--- src/rtl/serial_word_loader.sv ---
// rtl/serial_word_loader.sv - parallel-to-serial MSB-first frame loader with one-word holding buffer
// Optional PARITY_EN macro appends an even-parity bit after the LSB of every frame.
module serial_word_loader #(
    parameter int WIDTH      = 8,
    parameter int GAP_CYCLES = 2
) (
    input  logic             clk,
    input  logic             rst,
    input  logic [WIDTH-1:0] pi,
    input  logic             pi_valid,
    output logic             pi_ready,
    output logic             si,
    output logic             busy,
    output logic             done
);

    localparam logic [1:0] S_IDLE  = 2'd0;
    localparam logic [1:0] S_SHIFT = 2'd1;
    localparam logic [1:0] S_GAP   = 2'd2;

`ifdef PARITY_EN
    localparam int FRAME_LEN = WIDTH + 1;
`else
    localparam int FRAME_LEN = WIDTH;
`endif
    localparam int BW = $clog2(FRAME_LEN + 1);
    localparam int GW = (GAP_CYCLES > 0) ? $clog2(GAP_CYCLES + 1) : 1;

    logic [1:0]           state, state_n;
    logic [WIDTH-1:0]     buf_q;
    logic                 buf_full, buf_full_n;
    logic [FRAME_LEN-1:0] shreg, shreg_n, frame;
    logic [BW-1:0]        bit_cnt, bit_cnt_n;
    logic [GW-1:0]        gap_cnt, gap_cnt_n;
    logic                 si_n, accept, load, frame_end, gap_end;

    function automatic logic [FRAME_LEN-1:0] make_frame(input logic [WIDTH-1:0] w);
`ifdef PARITY_EN
        return {w, ^w};
`else
        return w;
`endif
    endfunction

    // Gated by rst so the upstream sees "not ready" for as long as reset is held.
    assign pi_ready  = !buf_full && !rst;
    assign accept    = pi_valid && pi_ready;
    assign frame_end = (state == S_SHIFT) && (bit_cnt == BW'(FRAME_LEN));
    assign gap_end   = (state == S_GAP) && (gap_cnt == GW'(GAP_CYCLES));
    // A waiting word is loaded straight out of the frame end (no gap) or gap end, keeping the gap exact.
    assign load      = buf_full && ((state == S_IDLE) || (frame_end && (GAP_CYCLES == 0)) || gap_end);

    always_comb begin
        state_n   = state;
        shreg_n   = shreg;
        bit_cnt_n = bit_cnt;
        gap_cnt_n = gap_cnt;
        si_n      = 1'b0;
        frame     = make_frame(buf_q);
        if (load) begin
            si_n      = frame[FRAME_LEN-1];
            shreg_n   = frame << 1;
            bit_cnt_n = BW'(1);
            gap_cnt_n = '0;
            state_n   = S_SHIFT;
        end else begin
            case (state)
                S_SHIFT: begin
                    if (frame_end) begin
                        bit_cnt_n = '0;
                        if (GAP_CYCLES > 0) begin
                            state_n   = S_GAP;
                            gap_cnt_n = GW'(1);
                        end else begin
                            state_n = S_IDLE;
                        end
                    end else begin
                        si_n      = shreg[FRAME_LEN-1];
                        shreg_n   = shreg << 1;
                        bit_cnt_n = bit_cnt + BW'(1);
                    end
                end
                S_GAP: begin
                    if (gap_end) begin
                        state_n   = S_IDLE;
                        gap_cnt_n = '0;
                    end else begin
                        gap_cnt_n = gap_cnt + GW'(1);
                    end
                end
                default: state_n = S_IDLE;
            endcase
        end
        buf_full_n = accept ? 1'b1 : (load ? 1'b0 : buf_full);
    end

    always_ff @(posedge clk) begin
        if (rst) begin
            state    <= S_IDLE;
            buf_q    <= '0;
            buf_full <= 1'b0;
            shreg    <= '0;
            bit_cnt  <= '0;
            gap_cnt  <= '0;
            si       <= 1'b0;
            busy     <= 1'b0;
            done     <= 1'b0;
        end else begin
            state    <= state_n;
            buf_full <= buf_full_n;
            shreg    <= shreg_n;
            bit_cnt  <= bit_cnt_n;
            gap_cnt  <= gap_cnt_n;
            si       <= si_n;
            busy     <= (state_n != S_IDLE);
            done     <= (state_n == S_SHIFT) && (bit_cnt_n == BW'(FRAME_LEN));
            if (accept) begin
                buf_q <= pi;
            end
        end
    end

endmodule

--- config.mk ---
export PLATFORM = ihp-sg13g2
export DESIGN_NAME = serial_word_loader
export DESIGN_NICKNAME = d
export VERILOG_FILES = /design/src/rtl/serial_word_loader.sv
export SDC_FILE = /design/constraint.sdc
export NUM_CORES = 1
export LEC_CHECK = 0
export BUFFER_PORTS_ARGS = -buffer_cell sg13g2_buf_4
export CAP_MARGIN = 40
export CORE_MARGIN = 20
export CORE_UTILIZATION = 45
export CTS_CLUSTER_DIAMETER = 200
export CTS_CLUSTER_SIZE = 8
export DETAILED_ROUTE_END_ITERATION = 10
export PLACE_DENSITY = 0.68
export SYNTH_ARGS = -nofsm -noshare
export SYNTH_HDL_FRONTEND = slang
export SYNTH_SLANG_ARGS = --single-unit
--- constraint.sdc ---
create_clock -name clk -period 0.97 [get_ports clk]
set_clock_uncertainty 0.2 [all_clocks]
set_input_delay 0.194 -clock clk [delete_from_list [all_inputs] [get_ports clk]]
set_output_delay 0.194 -clock clk [all_outputs]
set_load 0.03 [all_outputs]
==> reports/qor.yml, run 1 <==
run_status:
  status: "finished with violations"
  violations: "setup timing"
clock_tree:
  clkTransAtPathRegs_ns: 0.05
  clk_latency_ns: 0.20
  htree_levels: 2
  cts_sinks: 27
  root_buffer: "buf_4"
  cts_buffer_depth: 2
  tritoncts: "built"
  cts_made_buffers: 5
timing:
  report.final.slew_viol_count: 0
  setup_violations: 22
  hold_violations: 0
  rsz0062_at_grt: "yes"
  relSlewSlack: 0.907
  worst_pin_slew_ns: 0.232
  fin_ws_ns: -0.101
  drv_fanout: 0
  post-route-period-util: 1.10
  fin_crit_ns: 1.07
  max_freq_ghz: 0.934
  hold_slack_ns: 0.0804
yosys:
  netlist.area_leader.share: 0.573
  synth_area_um2: 2310
  synth.area.top_cells: "dfrbpq_1 57%, a21oi_1 9.4%, nand2_1 8.5%, a221oi_1 3.8%, nor3_1 2.4%"
  ys_seq_elements: 27
  ys_types: 22
  synthCells: 133
  synth_largest_area_cell: "dfrbpq_1"
  synth-main-ff-cell: "dfrbpq_1"
  syn_avg_cell_area_um2: 17.4
  yosys_warnings: 1
  yosysSeqAreaShare: 0.573
  synthTopCellsByCount: "27 x dfrbpq_1, 27 x nand2_1, 24 x a21oi_1"
floorplanning:
  boundaryPins: 15
  start_util: 0.477
  fp.dieW_um: 112
  n_tap_cell: 0
  num_rows: 18
  die_y_um: 112
  core_area_um2: 4830
  dieArea_um2: 12500
layout:
  layout.nets: 236
  drive_above_1_share: 0.320
  area_growth_pct: 49.1
  regArea_um2: 1330
  multi_input_area_um2: 1030
  nFillCells: 219
  n_antenna_cell: 0
global_route:
  grt_pass1_wl_um: 6800
  first_global_vias: 1192
  track_usage: 0.0492
  gr-total-overflow: 0
  grt_max_degree: 9
  grt_antenna_before_repair: 0
worst_setup_path:
  startpoint_type: "flop"
  critPathCaptureType: "flop"
  critPathMaxFanout: 8
  required_ns: 0.82
  arrival_ns: 0.92
  critPathKind: "flop to flop"
route:
  wl_metal3_um: 1630
  firstDrtPassIters: 6
  wl_metal2_um: 2480
  vias: 1113
  drt-initial-drc-count: 55
  drcViolationCount: 0
  via_per_inst: 4.95
  wl_per_cell_um: 18.5
  wl_metal4_um: 39
  ant_nets: 0
  wl_um: 4150
placed_design:
  io_buffers: 14
  hpwl_um: 2910
  gp_congestion: 0.478
run:
  maxCapViolCount: 0
power:
  p_per_area_nw_per_um2: 692
  finalPower_w: 0.00238
  p_leak_nw: 114
  peakVddDrop_v: 0.00514
hold_path:
  hold_class: "input port to flop"
==> registers in the layout, indices dropped and copies added, names as in the netlist <==
register and count:
busy 1, si 1, buf_full 1, state 2, bit_cnt 4, buf_q 8
shreg 7, gap_cnt 2, done 1
==> power breakdown <==
part | total [W] | switching, W | internal, W
clock | 0.000435 | 0.000230 | 0.000205
combinational | 0.000336 | 0.000157 | 0.000179
sequential | 0.00161 | 0.0000267 | 0.00158
==> what timing repair did <==
| action | in CTS | in global routing |
|---|---|---|
| setup buffers | 9 | 1 |
| setup endpoints to repair | 18 | 28 |
| pin swaps | 17 | 18 |
| hold buffers | 10 | 0 |
| gates resized for setup | 18 | 21 |
| hold endpoints to repair | 9 | 0 |
==> cells by family after synthesis <==
logic type                share of synthesized area
DFF                                           0.573
other                                       0.00314
and+or+nand+nor                               0.206
AOI/OAI and AO/OA                             0.164
xor gates and xnor gates                     0.0126
buffers and inverters                        0.0409
==> through the flow <==
stage               setup slack (ns)  setup TNS (ns)  utilization  cells  cell area, µm²
global route                  -0.147           -2.47        0.712    225            3440
global placement             -0.0718          -0.588        0.604    201            2920
floorplan                    -0.0370          -0.238            -    159            2510
finish                        -0.101           -1.15        0.712    225            3440
detailed placement            -0.129           -1.12        0.604    201            2920
CTS                          -0.0818           -1.01        0.691    224            3340
==> cell type report <==
type                            instances  area share
Clock buffer                            6      0.0232
Clock inverter                          1     0.00158
Inverter                                6     0.00949
Multi-Input combinational cell         95       0.298
Sequential cell                        27       0.386
Tie cell                               27      0.0570
Timing Repair Buffer                   63       0.225
==> critical path, cell delays in order, from the launching register on <==
cell and delay (ns):
dfrbpq_2 0.20, nor2b_2 0.13, a21o_2 0.20, nand2_2 0.07, a221oi_1 0.14
==> cell usage in the layout (no fill, tap or decap), drive strengths merged <==
cell         instances
nand3                4
a21oi               26
a22oi                1
dfrbpq              27
nand4                1
nor2b                5
o21ai                1
a221oi               6
xor2                 2
nand2b               7
tiehi               27
nand2               27
inv                  7
dlygate4sd3         10
nor2                 7
buf                 59
nor3                 6
a21o                 2
==> worst paths after layout <==
path / startpoint / to / slack [ns] / cells after the start
hold / removal: rst / busy / 0.08 / 3
setup / recovery: bit_cnt[3] / shreg[7] / -0.10 / 4
hold reg to reg: buf_q[6] / buf_q[6] / 0.10 / 2
setup reg to reg: bit_cnt[3] / shreg[7] / -0.10 / 4
==> metal layers <==
metal   part of all wire  global-route usage  vias up
Metal1                 -                   -      636
Metal5                 0                   0        -
Metal3              0.39              0.0704       10
Metal4            0.0094                   0        0
Metal2              0.60               0.135      467
Power figures use the tool's default switching activity.
==> run 2, diff against run 1 <==
--- a/config.mk
+++ b/config.mk
@@ -7,9 +7,9 @@
 export LEC_CHECK = 0
 export BUFFER_PORTS_ARGS = -buffer_cell sg13g2_buf_4
 export CAP_MARGIN = 40
+export CORE_ASPECT_RATIO = 1.2
 export CORE_MARGIN = 20
 export CORE_UTILIZATION = 45
-export CTS_CLUSTER_DIAMETER = 200
 export CTS_CLUSTER_SIZE = 8
 export DETAILED_ROUTE_END_ITERATION = 10
 export PLACE_DENSITY = 0.68
==> run 2 against run 1 <==
Against the previous run: the flow still finishes with violations (setup timing); count of clock-buffer cells in the layout grew 1; non-clock buffer count rose by 2; total power rose by 1.8%; register-to-register slack hardly changed; flip-flop and latch count is the same; critical path type unchanged; largest cell class unchanged; largest power group unchanged.
==> reports/qor.yml, run 2 (synthesized netlist as in run 1, its figures left out) <==
run_status:
  status: "finished with violations"
  violations: "setup timing"
clock_tree:
  clk_latency_ns: 0.19  # about the same
  cts_buffer_depth: 2  # unchanged
  clkTransAtPathRegs_ns: 0.05  # about the same
  root_buffer: "buf_4"
  tritoncts: "built"
  htree_levels: 2  # unchanged
  cts_sinks: 27  # unchanged
  cts_made_buffers: 5  # unchanged
worst_setup_path:
  critPathCaptureType: "flop"
  arrival_ns: 0.93  # about the same
  cpLargestDelayFamily: "simple AND/OR/NAND/NOR gates"
  r2r_setup_slack_ns: -0.10  # about the same
  worst_path_max_delay_cell: "dfrbpq_2"
  slowest_delay_ns: 0.20  # about the same
  critPathMaxFanout: 5  # -3
  critPathKind: "flop to flop"
  crit_buf_inv: 2  # +2
  required_ns: 0.83  # about the same
  startpoint_type: "flop"
  crit_chain: "buf_2, nor2b_2, nand4_1, buf_1, nor3_2"
layout:
  design_area_um2: 3580  # +4.2%
  nFillCells: 226  # +3.2%
  top_regs: "buf_q (8), shreg (7), bit_cnt (4)"
  largest_register_ffs: 8  # unchanged
  most-common-layout-cells: "27 x tiehi, 27 x buf_1, 23 x dfrbpq_1, 19 x buf_4, 18 x nand2_2"
  drive_above_1_share: 0.390  # +0.0704
  top_register: "buf_q"
  area_growth_pct: 55.3
  layout.nets: 238  # +0.85%
  n_antenna_cell: 0  # unchanged
  fin_cells: 228  # +1.3%
route:
  ant_nets: 0  # unchanged
  via_per_inst: 5.04  # +1.9%
  drcViolationCount: 0  # unchanged
  wl_um: 4140  # -0.41%
  vias: 1149  # +3.2%
  firstDrtPassIters: 4  # -2
  drt-initial-drc-count: 57  # +3.6%
  wl_per_cell_um: 18.1  # -1.7%
floorplanning:
  n_tap_cell: 0  # unchanged
  fp.dieW_um: 105  # -5.6%
  start_util: 0.471  # -0.00637
  dieArea_um2: 12500  # +0.19%
  core_area_um2: 4900  # +1.4%
  die_y_um: 118  # +6.1%
  num_rows: 20  # +2
  boundaryPins: 15  # unchanged
global_route:
  grt_pass1_wl_um: 6760  # -0.65%
  track_usage: 0.0494  # +0.000122
  grt.metal4_usage: 0  # unchanged
  grt_max_degree: 9  # unchanged
  gr-total-overflow: 0  # unchanged
  busiest_layer: "Metal2"
  grt_antenna_before_repair: 0  # unchanged
  use_metal2: 0.141  # +0.00585
  first_global_vias: 1176  # -1.3%
  grt_util_metal3: 0.0660  # -0.00439
placed_design:
  hpwl_um: 2880  # -1.1%
  dp.cells: 200  # -0.50%
  place_area_um2: 2920  # +0.12%
  io_buffers: 14  # unchanged
  pre_cts_ws_ns: -0.126  # +0.00275 ns
  gp_congestion: 0.474  # -0.67%
hold_path:
  hold_class: "input port to flop"
timing:
  rsz0062_at_grt: "yes"
  setup_tns_ns: -1.06  # +0.0885 ns
  hold_violations: 0  # unchanged
  drv_fanout: 0  # unchanged
  fin_ws_ns: -0.100  # +0.000488 ns
  worst_pin_slew_ns: 0.229  # -0.00340 ns
  fin_crit_ns: 1.07  # -0.000488 ns
  report.final.slew_viol_count: 0  # unchanged
  relSlewSlack: 0.909  # +0.00136
  hold_slack_ns: 0.0565  # -0.0239 ns
  post-route-period-util: 1.10  # about the same
  setup_violations: 18  # -18%
  max_freq_ghz: 0.934  # about the same
power:
  p_leak_nw: 108  # -4.6%
  peakVddDrop_v: 0.00619  # +20%
  pwr-share-clk: 0.187  # +0.004
  pwr-share-seq: 0.665  # -0.011
  switching_share: 0.175  # +0.00100
  p_per_area_nw_per_um2: 676  # -2.3%
  combPwrFrac: 0.148  # +0.007
  p_sw_w: 0.000423  # +2.4%
  internal-power_w: 0.00200  # +1.7%
run:
  maxCapViolCount: 0  # unchanged
## run 2: cell count changes in the layout (fill, tap and decap cells not counted), sizes merged
cell	delta
buf	+3
## run 2: worst paths after layout
path                                from        to  cells past startpoint
worst max-delay path            state[1]      done                      5
worst min-delay path                 rst        si                      3
worst max register to register  state[1]      done                      5
worst min register to register  buf_q[4]  buf_q[4]                      2
## run 2: routing by layer
layer   part of all wire  wire [µm]  up-vias
Metal1                 -          -      645
Metal2              0.64       2640      489
Metal3              0.34       1400       15
Metal4             0.023         94        0
Metal5                 0          0        -
## run 2: cell type report
class,count,area [µm²],area share
inverter,6,32.7,0.00911
sequential,27,1330,0.371
timing repair buffer,65,846,0.236
clock buffer,7,87.1,0.0243
tie,27,196,0.0547
clock inverter,1,5.44,0.00152
multi-input combinational,95,1090,0.303
## run 2: worst reg2reg max path: cells and delay by family (launching register included)
kind	cells	stage delay, ns
buffers and inverters	2	0.21
DFF	1	0.20
and+or+nand+nor	3	0.33
## run 2: metrics by stage
stage,util,total power [W]
after floorplan,-,0.00176
after global placement,0.597,0.00185
after detailed placement,0.597,0.00186
after CTS,0.683,0.00238
after global routing,0.731,0.00251
final,0.731,0.00242
## run 2: power by group through the flow
stage | Combinational (W) | Sequential, W | Clock, W
after floorplan | 0.000131 | 0.00163 | 0
after global placement | 0.000226 | 0.00162 | 0
after detailed placement | 0.000232 | 0.00162 | 0
after CTS | 0.000305 | 0.00161 | 0.000473
after global routing | 0.000389 | 0.00161 | 0.000512
final | 0.000359 | 0.00161 | 0.000453
## run 2: timing repair
| item | in CTS | in global routing |
|---|---|---|
| resized for setup | 26 | 34 |
| pin swaps | 17 | 22 |
| setup buffers | 3 | 7 |
| hold endpoints to repair | 9 | 0 |
| hold buffers | 10 | 0 |
| endpoints found under the setup margin | 20 | 28 |
==> run 3, diff against run 2 <==
--- a/config.mk
+++ b/config.mk
@@ -7,12 +7,14 @@
 export LEC_CHECK = 0
 export BUFFER_PORTS_ARGS = -buffer_cell sg13g2_buf_4
 export CAP_MARGIN = 40
+export CELL_PAD_IN_SITES_DETAIL_PLACEMENT = 1
+export CELL_PAD_IN_SITES_GLOBAL_PLACEMENT = 1
 export CORE_ASPECT_RATIO = 1.2
 export CORE_MARGIN = 20
-export CORE_UTILIZATION = 45
+export CORE_UTILIZATION = 41
 export CTS_CLUSTER_SIZE = 8
 export DETAILED_ROUTE_END_ITERATION = 10
-export PLACE_DENSITY = 0.68
+export PLACE_DENSITY_LB_ADDON = 0.1
 export SYNTH_ARGS = -nofsm -noshare
 export SYNTH_HDL_FRONTEND = slang
 export SYNTH_SLANG_ARGS = --single-unit
==> run 3 against run 2 <==
Against the previous run: the run still ends with setup timing unresolved; critical path depth did not move; sequential share of layout area is essentially flat; sequential power barely moved; flip-flop and latch count stayed put; utilization decreased by 6.9 points; register-to-register slack lost 0.02 ns; count of clock-buffer cells in the layout stayed put; largest cell class unchanged.
==> reports/qor.yml, run 3 (synthesized netlist as in run 1, its figures left out) <==
layout:
  n_antenna_cell: 0  # unchanged
  most-common-layout-cells: "35 x buf_1, 27 x tiehi, 23 x dfrbpq_1, 19 x nand2_2, 18 x buf_4"
  final_common_cell: "buf_1"
  top_register: "buf_q"
  top_regs: "buf_q (8), shreg (7), bit_cnt (4)"
  layout.nets: 246  # +3.4%
  area_growth_pct: 55.4
  largest_register_ffs: 8  # unchanged
  nFillCells: 347  # +54%
  drive_above_1_share: 0.369  # -0.0217
  design_area_um2: 3590  # +0.10%
  final_core_util: 0.663  # -0.0685
worst_setup_path:
  slowest_delay_ns: 0.21  # about the same
  critPathMaxFanout: 3  # -2
  r2r_setup_slack_ns: -0.12  # -0.02 ns
  worst_path_max_delay_cell: "dfrbpq_2"
  startpoint_type: "flop"
  r2r_end: "shreg[3]"
  critPathKind: "flop to flop"
  crit_chain: "nand2b_2, a21oi_2, buf_2, a21oi_1, a221oi_1"
  r2r_start: "state[1]"
  arrival_ns: 0.96  # +0.03 ns
  critPathCaptureType: "flop"
  rr_worst_depth: 5  # unchanged
  required_ns: 0.83  # about the same
hold_path:
  holdPathEnd: "done"
  hp-start: "rst"
  hold_class: "input port to flop"
  hold_depth: 3  # unchanged
timing:
  post-route-period-util: 1.13  # +0.0254
  hold_violations: 0  # unchanged
  max_freq_ghz: 0.913  # -2.2%
  setup_violations: 20  # +2
  worst_pin_slew_ns: 0.246  # +0.0168 ns
  fin_crit_ns: 1.09  # +0.0246 ns
  fin_ws_ns: -0.125  # -0.0246 ns
  report.final.slew_viol_count: 0  # unchanged
  drv_fanout: 0  # unchanged
  relSlewSlack: 0.902  # -0.00670
  rsz0062_at_grt: "yes"
placed_design:
  pre_cts_ws_ns: -0.175  # -0.0492 ns
  place_area_um2: 2940  # +0.56%
  gp_congestion: 0.481  # +1.5%
  hpwl_um: 3290  # +14%
  io_buffers: 14  # unchanged
floorplanning:
  n_tap_cell: 0  # unchanged
  num_rows: 21  # +5.0%
  fp.dieW_um: 108  # +3.0%
  die_y_um: 122  # +3.2%
  core_area_um2: 5410  # +10%
  start_util: 0.427  # -0.0446
  boundaryPins: 15  # unchanged
  dieArea_um2: 13300  # +6.2%
global_route:
  first_global_vias: 1269  # +7.9%
  grt_antenna_before_repair: 0  # unchanged
  grt_pass1_wl_um: 7480  # +11%
  grt_max_degree: 9  # unchanged
  gr-total-overflow: 0  # unchanged
  track_usage: 0.0512  # +0.00183
power:
  peakVddDrop_v: 0.00535  # -13%
  p_per_area_nw_per_um2: 679  # +0.45%
  p_leak_nw: 115  # +6.1%
run:
  maxCapViolCount: 0  # unchanged
route:
  firstDrtPassIters: 4  # unchanged
  drt-initial-drc-count: 42  # -26%
  wl_per_cell_um: 21.3  # +17%
  drcViolationCount: 0  # unchanged
  via_per_inst: 5.06  # +0.39%
  ant_nets: 0  # unchanged
  vias: 1194  # +3.9%
  wl_um: 5020  # +21%
run_status:
  violations: "setup timing"
  status: "finished with violations"
clock_tree:
  cts_sinks: 27  # unchanged
  tritoncts: "built"
  cts_made_buffers: 5  # unchanged
  clkTransAtPathRegs_ns: 0.05  # about the same
  root_buffer: "buf_4"
  clk_latency_ns: 0.20  # about the same
  cts_buffer_depth: 2  # unchanged
  htree_levels: 2  # unchanged
==> run 3: changes by cell type in the layout (fill, tap and decap cells not counted), sizes merged <==
| cell | delta |
|---|---|
| buf | +9 |
| dlygate4sd3 | -1 |
==> run 3: cell type report <==
cell class                      count  area, µm²  share of cell area
Clock buffer                        7       87.1              0.0243
Tie cell                           27        196              0.0546
Inverter                            6       32.7             0.00910
Timing Repair Buffer               73        869               0.242
Sequential cell                    27       1330               0.371
Multi-Input combinational cell     95       1070               0.297
Clock inverter                      1       5.44             0.00152
==> run 3: how the worst max path moves through the flow <==
| stage | from | end | slack (ns) | cells after the start |
|---|---|---|---|---|
| after CTS | state[0] | shreg[3] | -0.11 | 5 |
| after floorplan | bit_cnt[3] | shreg[2] | -0.04 | 5 |
| after global placement | bit_cnt[3] | shreg[4] | -0.11 | 4 |
| after detailed placement | bit_cnt[3] | shreg[4] | -0.18 | 4 |
| final | state[1] | shreg[3] | -0.12 | 5 |
| after global routing | state[0] | bit_cnt[1] | -0.19 | 6 |
==> run 3: critical path: cells and delay by family, from the launching register on <==
| family | cells | cell delay (ns) |
|---|---|---|
| AND/OR/NAND/NOR | 1 | 0.13 |
| buffers and inverters | 1 | 0.12 |
| AO/OA/AOI/OAI | 3 | 0.31 |
| flip-flops | 1 | 0.21 |
==> run 3: power breakdown <==
part | switching, W | internal (W)
Clock | 0.000244 | 0.000217
Sequential | 0.0000275 | 0.00158
Combinational | 0.000173 | 0.000192
Total | 0.000444 | 0.00199
==> run 3: per-stage QoR <==
| step | hold WS (ns) | TNS, ns | power [W] | std cells |
|---|---|---|---|---|
| after floorplan | 0.0527 | -0.238 | 0.00176 | 159 |
| after global placement | 0.0874 | -1.07 | 0.00185 | 201 |
| after detailed placement | 0.0929 | -1.82 | 0.00186 | 201 |
| after CTS | 0.0571 | -1.52 | 0.00239 | 232 |
| after global routing | 0.0514 | -3.14 | 0.00253 | 236 |
| final | 0.0589 | -1.65 | 0.00244 | 236 |
==> run 3: what timing repair did <==
action,4_1_cts,5_1_grt
hold buffers,9,0
resized for setup,16,41
cloned,0,0
endpoints found under the setup margin,27,28
pin swaps,17,19
hold endpoints to repair,9,0
setup buffers,14,4
==> run 3: per-layer routing <==
metal / wire length (µm) / vias to the layer above / share of wire / track usage
Metal1: - / 661 / - / -
Metal3: 1670 / 8 / 0.33 / 0.0620
Metal2: 3330 / 525 / 0.66 / 0.160
Metal5: 0 / - / 0 / 0
Metal4: 21 / 0 / 0.0042 / 0
